**config.mk**
```make
export PLATFORM = ihp-sg13g2
export DESIGN_NAME = det_packet_stats
export DESIGN_NICKNAME = d
export VERILOG_FILES = /design/src/rtl/det_pkg.sv /design/src/rtl/det_sat_counter.sv /design/src/rtl/det_packet_stats.sv
export SDC_FILE = /design/constraint.sdc
export NUM_CORES = 1
export LEC_CHECK = 0
export BUFFER_PORTS_ARGS = -buffer_cell sg13g2_buf_1
export CAP_MARGIN = 20
export CORE_AREA = 20 20 83 86
export DETAILED_ROUTE_END_ITERATION = 10
export DIE_AREA = 0 0 103 106
export GPL_TIMING_DRIVEN = 0
export PLACE_DENSITY_LB_ADDON = 0.3
export SYNTH_ARGS = -nofsm -noshare
export SYNTH_HDL_FRONTEND = slang
export SYNTH_SLANG_ARGS = --single-unit
```
**constraint.sdc**
```tcl
create_clock -name clk -period 1.2 [get_ports clk]
set_input_delay 0.24 -clock clk [delete_from_list [all_inputs] [get_ports clk]]
set_output_delay 0.24 -clock clk [all_outputs]
set_load 0.01 [all_outputs]
```
**src/rtl/det_pkg.sv**
```systemverilog
// Shared state type, default width and saturating helper for det_packet_stats.
package det_pkg;

  localparam int DET_CNT_W = 8;

  typedef enum logic [1:0] {
    IDLE  = 2'd0,
    COUNT = 2'd1,
    EMIT  = 2'd2
  } stats_state_t;

  // Increment that sticks at max instead of wrapping; callers zero-extend to 32 bits.
  function automatic logic [31:0] sat_inc(input logic [31:0] value, input logic [31:0] max);
    if (value >= max) begin
      return max;
    end else begin
      return value + 32'd1;
    end
  endfunction

endpackage

```
**src/rtl/det_sat_counter.sv**
```systemverilog
// Saturating counter with synchronous load; load wins over increment.
module det_sat_counter
  import det_pkg::*;
#(
  parameter int CNT_W = DET_CNT_W
) (
  input  logic             clk,
  input  logic             reset,
  input  logic             i_load,
  input  logic [CNT_W-1:0] i_load_val,
  input  logic             i_inc,
  output logic [CNT_W-1:0] o_value
);

  logic [CNT_W-1:0] r_value;
  logic [CNT_W-1:0] w_max;

  assign w_max = {CNT_W{1'b1}};

  always_ff @(posedge clk or posedge reset) begin
    if (reset) begin
      r_value <= {CNT_W{1'b0}};
    end else if (i_load) begin
      r_value <= i_load_val;
    end else if (i_inc) begin
      r_value <= CNT_W'(sat_inc(32'(r_value), 32'(w_max)));
    end else begin
      r_value <= r_value;
    end
  end

  assign o_value = r_value;

endmodule

```
**src/rtl/det_packet_stats.sv**
```systemverilog
// Per-packet length / ones / longest-run statistics with a valid/ready result record.
// Longest-run tracking is built only when DET_STATS_MAXRUN_EN is defined.
module det_packet_stats
  import det_pkg::*;
#(
  parameter int CNT_W = DET_CNT_W
) (
  input  logic             clk,
  input  logic             reset,
  input  logic             i_valid,
  input  logic             i_sop,
  input  logic             i_eop,
  input  logic             inp,
  output logic             i_ready,
  output logic             o_valid,
  input  logic             o_ready,
  output logic [CNT_W-1:0] o_len,
  output logic [CNT_W-1:0] o_ones,
  output logic [CNT_W-1:0] o_maxrun,
  output logic             o_abort
);

  stats_state_t     r_state;
  stats_state_t     w_state_next;
  logic             w_ready;
  logic             w_valid;
  logic             w_accept;
  logic             w_start;
  logic             w_step;
  logic             r_abort;
  logic [CNT_W-1:0] w_inp_ext;
  logic [CNT_W-1:0] w_len;
  logic [CNT_W-1:0] w_ones;

  assign w_inp_ext = {{(CNT_W-1){1'b0}}, inp};
  assign w_accept  = i_valid && w_ready;
  assign w_start   = w_accept && i_sop;
  assign w_step    = w_accept && !i_sop && (r_state == COUNT);

  always_ff @(posedge clk or posedge reset) begin
    if (reset) begin
      r_state <= IDLE;
    end else begin
      r_state <= w_state_next;
    end
  end

  always_comb begin
    w_state_next = r_state;
    case (r_state)
      IDLE: begin
        if (w_accept && i_sop) begin
          w_state_next = i_eop ? EMIT : COUNT;
        end else begin
          w_state_next = IDLE;
        end
      end
      COUNT: begin
        if (w_accept && i_eop) begin
          w_state_next = EMIT;
        end else begin
          w_state_next = COUNT;
        end
      end
      EMIT: begin
        if (o_ready) begin
          w_state_next = IDLE;
        end else begin
          w_state_next = EMIT;
        end
      end
      default: w_state_next = IDLE;
    endcase
  end

  // Ready and valid come from the state register only, never from an input.
  always_comb begin
    w_ready = 1'b1;
    w_valid = 1'b0;
    case (r_state)
      IDLE:    begin w_ready = 1'b1; w_valid = 1'b0; end
      COUNT:   begin w_ready = 1'b1; w_valid = 1'b0; end
      EMIT:    begin w_ready = 1'b0; w_valid = 1'b1; end
      default: begin w_ready = 1'b1; w_valid = 1'b0; end
    endcase
  end

  always_ff @(posedge clk or posedge reset) begin
    if (reset) begin
      r_abort <= 1'b0;
    end else if ((r_state == EMIT) && o_ready) begin
      r_abort <= 1'b0;
    end else if ((r_state == COUNT) && w_start) begin
      r_abort <= 1'b1;
    end else begin
      r_abort <= r_abort;
    end
  end

  det_sat_counter #(.CNT_W(CNT_W)) u_len (
    .clk        (clk),
    .reset      (reset),
    .i_load     (w_start),
    .i_load_val ({{(CNT_W-1){1'b0}}, 1'b1}),
    .i_inc      (w_step),
    .o_value    (w_len)
  );

  det_sat_counter #(.CNT_W(CNT_W)) u_ones (
    .clk        (clk),
    .reset      (reset),
    .i_load     (w_start),
    .i_load_val (w_inp_ext),
    .i_inc      (w_step && inp),
    .o_value    (w_ones)
  );

`ifdef DET_STATS_MAXRUN_EN
  logic [CNT_W-1:0] w_run;
  logic [CNT_W-1:0] w_run_inc;
  logic [CNT_W-1:0] r_maxrun;

  // A 0 beat reloads the run with 0 (w_inp_ext is zero then).
  det_sat_counter #(.CNT_W(CNT_W)) u_run (
    .clk        (clk),
    .reset      (reset),
    .i_load     (w_start || (w_step && !inp)),
    .i_load_val (w_inp_ext),
    .i_inc      (w_step && inp),
    .o_value    (w_run)
  );

  assign w_run_inc = CNT_W'(sat_inc(32'(w_run), 32'({CNT_W{1'b1}})));

  always_ff @(posedge clk or posedge reset) begin
    if (reset) begin
      r_maxrun <= {CNT_W{1'b0}};
    end else if (w_start) begin
      r_maxrun <= w_inp_ext;
    end else if (w_step && inp && (w_run_inc > r_maxrun)) begin
      r_maxrun <= w_run_inc;
    end else begin
      r_maxrun <= r_maxrun;
    end
  end

  assign o_maxrun = r_maxrun;
`else
  assign o_maxrun = {CNT_W{1'b0}};
`endif

  assign i_ready = w_ready;
  assign o_valid = w_valid;
  assign o_len   = w_len;
  assign o_ones  = w_ones;
  assign o_abort = r_abort;

endmodule

```
==> metrics.cfg, run 1 <==
[outcome]
outcome=completed

[logic_synthesis]
netlist_area_mm2=0.00195
synth_ff_type=dfrbpq_1
synth_cell_type_count=23
synth-simple-area-share=0.280
synth-seq-cells=19
synth_comb_area_leader=simple AND/OR/NAND/NOR gates
yosysSeqAreaShare=0.477
synth.mux.area_fraction=0
synth_compound_area_frac=0.174
syn_area_per_cell_um2=14.4
syn_inst=135
synthXorXnorAreaFrac=0
yosysWarningCount=1

[floorplan]
num_tap_cells=0
row_count=16
ios=34
core_area_mm2=0.00377
die-area_mm2=0.0109
die_x_um=103
die_h_um=106
start_util=0.517

[timing]
drv_fanout=0
setup_viol=0
fin_crit_ns=1.14
finalCritPeriodShare=0.951
final.setup_skew_ns=0.00728
tightest_slew_ns=0.252
grt_setup_unrepaired=false
slew_viol_final=0
fmaxAchievable_ghz=0.876
hold_violations=0
tns_ns=0
slew_headroom=0.899

[cells_and_area]
nFillCells=217
utilization=0.614
area_growth_pct=18.9
multi_input_area_um2=907
seqCellArea_um2=931
diodes=0
stdcell_area_mm2=0.00232
most-common-layout-cells=38 x buf_1, 19 x dfrbpq_1, 16 x nand2_1, 16 x o21ai_1, 12 x inv_1
layout_commonest_cell=buf_1
nets=189
drive_above_1_share=0.0718

[worst_setup_path]
crit_buf_inv=1
crit_path_max_fanout=6
crit_path_max_incr_delay_ns=0.27
cp-start-kind=register
critPathKind=reg2reg
endpoint_kind=register
cp_top_family=simple AND/OR/NAND/NOR gates
path_cells=nand4_1 -> nor4_2 -> buf_2 -> nor2b_1 -> a21oi_1
cp_slowest_cell=nand4_1
arrival_ns=1.21
required_ns=1.27

[grt]
first_global_vias=1065
grt_pass1_wl_um=6230
overflow=0
grt_usage=0.0524
grt_start_max_net_pins=9
antenna_found_initial=0

[power_and_ir_drop]
pwr-share-comb=0.128
power_frac_seq=0.707
p_per_area_mw_per_mm2=565
p_int_mw=1.05
cellLeakagePower_nw=96.8
switching_share=0.202
pwr-share-clk=0.165
peakVddDrop_uv=3820
p_sw_uw=264

[routing]
first_pass_iters=4
vias=1074
wl_metal2_um=1950
wire_per_inst_um=21.3
post-route-drc-count=0
via_per_inst=5.93
finalWirelength_um=3860
dr.first_iter.drc_count=62
antenna_left=0
metal4_length_um=92
wl_metal3_um=1820

[job]
maxCapViolations=0

[place]
gp_congestion=0.562
hpwl_um=3050
place_area_mm2=0.00222
port_buffers=25

[hold_path]
hold_path_class=in2reg

[clock_network]
clk_path_buf_depth=2
tritoncts=built
path_clk_slew_ns=0.06
cts_root_buf=buf_2
clk_latency_ns=0.19
numCtsBuffers=5
postCtsHoldBufs=0
cts_max_level=2
clock_sinks=19

[power by group through the flow]
stage	Clock [mW]	Sequential, mW	Combinational (mW)
after floorplan	0	0.945	0.0916
final	0.216	0.926	0.168
after detailed placement	0	0.940	0.159
after global routing	0.242	0.930	0.192
after global placement	0	0.943	0.144
after CTS	0.219	0.926	0.159
[worst paths after layout]
path / to / slack [ns] / from / depth (start not counted)
hold reg to reg: u_ones.o_value[3]$_DFFE_PP0P_ / 0.31 / u_ones.o_value[3]$_DFFE_PP0P_ / 2
setup / recovery: u_ones.o_value[5]$_DFFE_PP0P_ / 0.06 / u_ones.o_value[0]$_DFFE_PP0P_ / 5
hold / removal: r_state[1]$_DFF_PP0_ / 0.20 / o_ready / 2
min in group asynchronous: u_ones.o_value[5]$_DFFE_PP0P_ / 0.40 / reset / 3
setup reg to reg: u_ones.o_value[5]$_DFFE_PP0P_ / 0.06 / u_ones.o_value[0]$_DFFE_PP0P_ / 5
max in group asynchronous: u_len.o_value[1]$_DFFE_PP0P_ / 0.50 / reset / 4
[logic make-up (layout without fill, tap and decap cells)]
kind of cell           after synthesis  in the layout
AOI/OAI and AO/OA                   34             34
and+or+nand+nor                     61             61
other                                1              8
DFF                                 19             19
buffers and inverters               20             59
[synthesized netlist by cell type (3+ instances only)]
cell type,count,area [um^2]
nor3_1,7,63.5
nand2_1,16,116
dfrbpq_1,19,931
inv_1,11,59.9
a21oi_1,9,81.6
a221oi_1,3,43.5
nand4_1,3,32.7
a22oi_1,4,43.4
nor2_1,12,87.1
or2_1,3,27.2
o21ai_1,16,145
nand2b_1,8,72.6
nand3_1,3,27.2
buf_1,8,58.1
[registers in the layout (all words and copies together), names as in the netlist]
signal and flops:
r_state 2, u_ones.o_value 8, o_abort 1, u_len.o_value 8
[cell type report]
type / count / share of cell area
Inverter: 11 / 0.0258
Clock inverter: 1 / 0.00235
Timing Repair Buffer: 33 / 0.106
Multi-Input combinational cell: 95 / 0.391
Tie cell: 8 / 0.0250
Clock buffer: 5 / 0.0196
Buffer: 9 / 0.0290
Sequential cell: 19 / 0.401
[layer usage]
metal / up-vias / share of wire / track usage
Metal3: 22 / 0.47 / 0.0833
Metal4: 0 / 0.024 / 0
Metal2: 491 / 0.50 / 0.134
Metal1: 561 / - / -
Metal5: - / 0 / 0
[stage by stage]
stage / setup slack (ns) / hold WS [ns] / total power [mW] / cells
global placement: 0.0364 / 0.291 / 1.09 / 167
CTS: 0.00703 / 0.201 / 1.30 / 178
detailed placement: -0.0932 / 0.300 / 1.10 / 172
finish: 0.0590 / 0.202 / 1.31 / 181
global route: 0.000247 / 0.195 / 1.36 / 181
floorplan: 0.175 / 0.266 / 1.04 / 142
[timing repair]
action	CTS	global route
gates resized for setup	0	4
endpoints found under the setup margin	0	11
setup buffers	0	3
(Power assumes the default switching activity.)
==> run 2, diff against run 1 <==
--- a/config.mk
+++ b/config.mk
@@ -7,9 +7,11 @@
 export LEC_CHECK = 0
 export BUFFER_PORTS_ARGS = -buffer_cell sg13g2_buf_1
 export CAP_MARGIN = 20
-export CORE_AREA = 20 20 83 86
+export CELL_PAD_IN_SITES_DETAIL_PLACEMENT = 2
+export CELL_PAD_IN_SITES_GLOBAL_PLACEMENT = 2
+export CORE_MARGIN = 20
+export CORE_UTILIZATION = 32
 export DETAILED_ROUTE_END_ITERATION = 10
-export DIE_AREA = 0 0 103 106
 export GPL_TIMING_DRIVEN = 0
 export PLACE_DENSITY_LB_ADDON = 0.3
 export SYNTH_ARGS = -nofsm -noshare
==> metrics.cfg, run 2 (synthesized netlist as in run 1, its figures left out) <==
[clock_network]
clk_latency_ns=0.19  ; about the same
tritoncts=built  ; unchanged
cts_max_level=2  ; unchanged
path_clk_slew_ns=0.04  ; was 0.06 ns
clk_path_buf_depth=2  ; unchanged
numCtsBuffers=5  ; unchanged
clock_sinks=19  ; unchanged
cts_root_buf=buf_4  ; was buf_2
postCtsHoldBufs=0  ; unchanged

[cells_and_area]
drive_above_1_share=0.0811  ; was 0.0718
multi_input_area_um2=907  ; unchanged
stdcell_area_mm2=0.00238  ; was 0.00232 mm^2
seqCellArea_um2=934  ; was 931 um^2
nets=193  ; was 189
nFillCells=403  ; was 217
layout_commonest_cell=buf_1  ; unchanged
area_growth_pct=22.0  ; was 18.9%
diodes=0  ; unchanged
most-common-layout-cells=42 x buf_1, 17 x dfrbpq_1, 16 x nand2_1, 16 x o21ai_1, 12 x inv_1  ; was 38 x buf_1, 19 x dfrbpq_1, 16 x nand2_1, 16 x o21ai_1, 12 x inv_1

[timing]
grt_setup_unrepaired=false  ; unchanged
setup_viol=0  ; unchanged
fmaxAchievable_ghz=0.902  ; was 0.876 GHz
final.setup_skew_ns=0.00298  ; was 0.00728 ns
fin_crit_ns=1.11  ; was 1.14 ns
drv_fanout=0  ; unchanged
slew_headroom=0.893  ; was 0.899
slew_viol_final=0  ; unchanged
fin_hold_ws_ns=0.227  ; was 0.202 ns
finalCritPeriodShare=0.924  ; was 0.951
tightest_slew_ns=0.268  ; was 0.252 ns
hold_violations=0  ; unchanged

[power_and_ir_drop]
p_total_mw=1.42  ; was 1.31 mW
cellLeakagePower_nw=200  ; was 96.8 nW
p_per_area_mw_per_mm2=596  ; was 565 mW/mm^2
peakVddDrop_uv=6490  ; was 3820 uV

[worst_setup_path]
cp-start-kind=register  ; unchanged
critPathKind=reg2reg  ; unchanged
required_ns=1.27  ; about the same
endpoint_kind=register  ; unchanged
crit_path_max_fanout=8  ; was 6
arrival_ns=1.18  ; was 1.21 ns

[routing]
wire_per_inst_um=27.7  ; was 21.3 um
vias=1085  ; was 1074
via_per_inst=5.86  ; was 5.93
antenna_left=0  ; unchanged
first_pass_iters=4  ; unchanged
dr.first_iter.drc_count=68  ; was 62
post-route-drc-count=0  ; unchanged
finalWirelength_um=5130  ; was 3860 um

[grt]
first_global_vias=1194  ; was 1065
grt_start_max_net_pins=9  ; unchanged
overflow=0  ; unchanged
antenna_found_initial=0  ; unchanged
grt_pass1_wl_um=8160  ; was 6230 um
grt_usage=0.0533  ; was 0.0524

[outcome]
outcome=completed  ; unchanged

[floorplan]
row_count=19  ; was 16
num_tap_cells=0  ; unchanged
die-area_mm2=0.0139  ; was 0.0109 mm^2
ios=34  ; unchanged
core_area_mm2=0.00558  ; was 0.00377 mm^2
die_x_um=118  ; was 103 um
die_h_um=118  ; was 106 um
start_util=0.349  ; was 0.517

[job]
maxCapViolations=0  ; unchanged

[place]
hpwl_um=3990  ; was 3050 um
port_buffers=25  ; unchanged
gp_congestion=0.535  ; was 0.562
place_area_mm2=0.00222  ; unchanged

[hold_path]
hold_path_class=in2reg  ; unchanged

==> run 2: changes by cell type in the layout (fill, tap and decap cells not counted) <==
| cell | delta |
|---|---|
| buf_1 | +4 |
| buf_2 | -5 |
| buf_4 | +5 |
| dfrbpq_1 | -2 |
| dfrbpq_2 | +2 |
==> run 2: worst paths after layout <==
path / startpoint / to / slack, ns / depth (start not counted)
setup / recovery: r_state[1]$_DFF_PP0_ / u_ones.o_value[5]$_DFFE_PP0P_ / 0.09 / 7
hold / removal: o_ready / r_state[1]$_DFF_PP0_ / 0.23 / 2
setup reg to reg: r_state[1]$_DFF_PP0_ / u_ones.o_value[5]$_DFFE_PP0P_ / 0.09 / 7
hold reg to reg: r_state[1]$_DFF_PP0_ / r_state[0]$_DFF_PP0_ / 0.32 / 1
max in group asynchronous: reset / u_len.o_value[4]$_DFFE_PP0P_ / 0.50 / 4
min in group asynchronous: reset / u_len.o_value[6]$_DFFE_PP0P_ / 0.38 / 3
==> run 2: worst max-delay path: stages, from the launching register on <==
cell and delay (ns):
dfrbpq_1 0.21, nand2b_1 0.10, buf_2 0.09, buf_2 0.12, nor4_2 0.15, buf_2 0.14
nor2b_1 0.10, a21oi_1 0.07
==> run 2: cell type report <==
| cell class | instances | share of cell area |
|---|---|---|
| buffer | 9 | 0.0282 |
| clock buffer | 5 | 0.0305 |
| clock inverter | 1 | 0.00229 |
| inverter | 11 | 0.0252 |
| multi-input combinational | 95 | 0.381 |
| sequential | 19 | 0.393 |
| tie | 8 | 0.0244 |
| timing repair buffer | 37 | 0.115 |
==> run 2: timing repair <==
| action | CTS | global route |
|---|---|---|
| endpoints found under the setup margin | 3 | 12 |
| setup buffers | 5 | 2 |
| pin swaps | 3 | 3 |
| resized for setup | 1 | 5 |
==> run 2: stage by stage <==
stage	util	setup WS (ns)	std cells	TNS (ns)
floorplan	-	0.175	142	0
global placement	0.391	-0.0108	167	-0.0108
detailed placement	0.397	-0.155	172	-1.14
CTS	0.420	0.00180	183	0
global route	0.426	0.00815	185	0
finish	0.426	0.0907	185	0
==> run 2: layer usage <==
metal	track usage	routed length [um]	vias to the layer above
Metal5	0	0	-
Metal4	0	17	0
Metal3	0.0811	2200	8
Metal2	0.140	2910	504
Metal1	-	-	573
==> run 2: where the power goes <==
group / switching, mW / internal [mW] / total (mW)
logic: 0.116 / 0.0633 / 0.179
registers: 0.0327 / 0.905 / 0.937
clock network: 0.146 / 0.156 / 0.302
==> run 3, diff against run 2 <==
--- a/config.mk
+++ b/config.mk
@@ -10,10 +10,10 @@
 export CELL_PAD_IN_SITES_DETAIL_PLACEMENT = 2
 export CELL_PAD_IN_SITES_GLOBAL_PLACEMENT = 2
 export CORE_MARGIN = 20
-export CORE_UTILIZATION = 32
+export CORE_UTILIZATION = 25
 export DETAILED_ROUTE_END_ITERATION = 10
 export GPL_TIMING_DRIVEN = 0
-export PLACE_DENSITY_LB_ADDON = 0.3
+export PLACE_DENSITY = 0.71
 export SYNTH_ARGS = -nofsm -noshare
 export SYNTH_HDL_FRONTEND = slang
 export SYNTH_SLANG_ARGS = --single-unit
==> metrics.cfg, run 3 (synthesized netlist as in run 1, its figures left out) <==
[floorplan]
die_h_um=128  ; was 118 um
row_count=22  ; was 19
die_x_um=128  ; was 118 um
die-area_mm2=0.0165  ; was 0.0139 mm^2
start_util=0.267  ; was 0.349
num_tap_cells=0  ; unchanged
ios=34  ; unchanged
core_area_mm2=0.00730  ; was 0.00558 mm^2

[outcome]
outcome=completed  ; unchanged

[power_and_ir_drop]
p_per_area_mw_per_mm2=591  ; was 596 mW/mm^2
peakVddDrop_uv=3510  ; was 6490 uV
p_total_mw=1.42  ; about the same
cellLeakagePower_nw=305  ; was 200 nW

[timing]
fin_crit_ns=1.15  ; was 1.11 ns
slew_headroom=0.894  ; was 0.893
slew_viol_final=0  ; unchanged
hold_violations=0  ; unchanged
worst_slack_ns=0.0533  ; was 0.0907 ns
fin_hold_ws_ns=0.211  ; was 0.227 ns
final.setup_skew_ns=0.00407  ; was 0.00298 ns
fmaxAchievable_ghz=0.872  ; was 0.902 GHz
setup_viol=0  ; unchanged
tightest_slew_ns=0.265  ; was 0.268 ns
finalCritPeriodShare=0.956  ; was 0.924
drv_fanout=0  ; unchanged

[worst_setup_path]
ff2ff_path_depth=7  ; unchanged
cp_top_family=simple AND/OR/NAND/NOR gates  ; unchanged
cpMostUsedCell=buf_2  ; unchanged
arrival_ns=1.22  ; was 1.18 ns
cp_slowest_cell=dfrbpq_1  ; unchanged
crit_path_max_fanout=8  ; unchanged
endpoint_kind=register  ; unchanged
required_ns=1.27  ; about the same
crit_path_max_incr_delay_ns=0.21  ; about the same
cp-start-kind=register  ; unchanged
critPathKind=reg2reg  ; unchanged
crit_cells=7  ; unchanged
crit_buf_inv=3  ; unchanged
path_cells=nand2b_1 -> buf_2 -> buf_2 -> nor4_2 -> buf_2 -> nor2b_2 -> a21oi_2  ; was nand2b_1 -> buf_2 -> buf_2 -> nor4_2 -> buf_2 -> nor2b_1 -> a21oi_1
r2r_setup_slack_ns=0.05  ; was 0.09 ns

[cells_and_area]
most-common-layout-cells=43 x buf_1, 19 x dfrbpq_1, 16 x nand2_1, 16 x o21ai_1, 12 x inv_1  ; was 42 x buf_1, 17 x dfrbpq_1, 16 x nand2_1, 16 x o21ai_1, 12 x inv_1
layout_commonest_cell=buf_1  ; unchanged
area_growth_pct=23.0  ; was 22.0%
drive_above_1_share=0.0860  ; was 0.0811
finalNonFillerCells=186  ; was 185
utilization=0.328  ; was 0.426
nets=194  ; was 193
nFillCells=539  ; was 403
diodes=0  ; unchanged

[place]
gp_congestion=0.533  ; was 0.535
hpwl_um=3830  ; was 3990 um
port_buffers=25  ; unchanged
place_ws_ns=-0.148  ; was -0.155 ns
dp_cells=172  ; unchanged

[routing]
antenna_left=0  ; unchanged
metal4_length_um=16  ; was 17 um
dr.first_iter.drc_count=71  ; was 68
finalWirelength_um=5110  ; was 5130 um
wl_metal3_um=2180  ; was 2200 um
wire_per_inst_um=27.5  ; was 27.7 um
vias=1121  ; was 1085
post-route-drc-count=0  ; unchanged
via_per_inst=6.03  ; was 5.86
first_pass_iters=4  ; unchanged
wl_metal2_um=2910  ; about the same

[clock_network]
cts_max_level=2  ; unchanged
clock_sinks=19  ; unchanged
postCtsHoldBufs=0  ; unchanged
path_clk_slew_ns=0.04  ; about the same
cts_root_buf=buf_4  ; unchanged
clk_path_buf_depth=2  ; unchanged
tritoncts=built  ; unchanged
clk_latency_ns=0.19  ; about the same
numCtsBuffers=5  ; unchanged

[job]
maxCapViolations=0  ; unchanged

[grt]
overflow=0  ; unchanged
grt_pass1_wl_um=8060  ; was 8160 um
grt_usage=0.0452  ; was 0.0533
antenna_found_initial=0  ; unchanged
grt_start_max_net_pins=9  ; unchanged
first_global_vias=1192  ; was 1194

[hold_path]
hold_path_class=in2reg  ; unchanged
whs_path_depth=2  ; unchanged

==> run 3: cell count changes in the layout (fill, tap and decap cells not counted) <==
cell      change
buf_1         +1
dfrbpq_1      +2
a21oi_1       -1
dfrbpq_2      -2
nor3_1        -1
nor2b_1       -1
nor3_2        +1
a21oi_2       +1
nor2b_2       +1
==> run 3: routing by layer <==
metal   track usage  vias to the layer above  share of wire
Metal5            0                        -              0
Metal1            -                      576              -
Metal3       0.0670                        6           0.43
Metal2        0.120                      539           0.57
Metal4            0                        0         0.0031
==> run 3: power breakdown <==
part	internal (mW)	switching [mW]	total (mW)
registers	0.901	0.0317	0.933
clock network	0.156	0.154	0.310
logic	0.0643	0.110	0.175
total	1.12	0.296	1.42
==> run 3: area by class of cell <==
type | instances | area (um^2) | area share
Sequential cell | 19 | 931 | 0.388
Multi-Input combinational cell | 95 | 924 | 0.385
Timing Repair Buffer | 38 | 281 | 0.117
Clock buffer | 5 | 72.6 | 0.0303
Buffer | 9 | 67.1 | 0.0280
Inverter | 11 | 59.9 | 0.0250
Tie cell | 8 | 58.1 | 0.0242
Clock inverter | 1 | 5.44 | 0.00227
==> run 3: path summary, 6_finish.rpt <==
check                                               from                            end
max                                 r_state[1]$_DFF_PP0_  u_ones.o_value[5]$_DFFE_PP0P_
min                                              o_ready           r_state[1]$_DFF_PP0_
max reg2reg                         r_state[1]$_DFF_PP0_  u_ones.o_value[5]$_DFFE_PP0P_
min reg2reg                u_ones.o_value[3]$_DFFE_PP0P_  u_ones.o_value[3]$_DFFE_PP0P_
max in group asynchronous                          reset   u_len.o_value[4]$_DFFE_PP0P_
min in group asynchronous                          reset  u_ones.o_value[7]$_DFFE_PP0P_
==> run 3: repair_timing <==
| item | 4_1_cts | 5_1_grt |
|---|---|---|
| gates resized for setup | 1 | 6 |
| setup endpoints to repair | 5 | 12 |
| pin swaps | 3 | 1 |
| setup buffers | 5 | 3 |
==> run 3: stage by stage <==
step	cell area (um^2)	TNS, ns
6_report	2400	0
5_1_grt	2400	-0.0209
4_1_cts	2340	0
3_5_place_dp	2220	-1.21
3_3_place_gp	2180	-0.00799
2_1_floorplan	2000	0
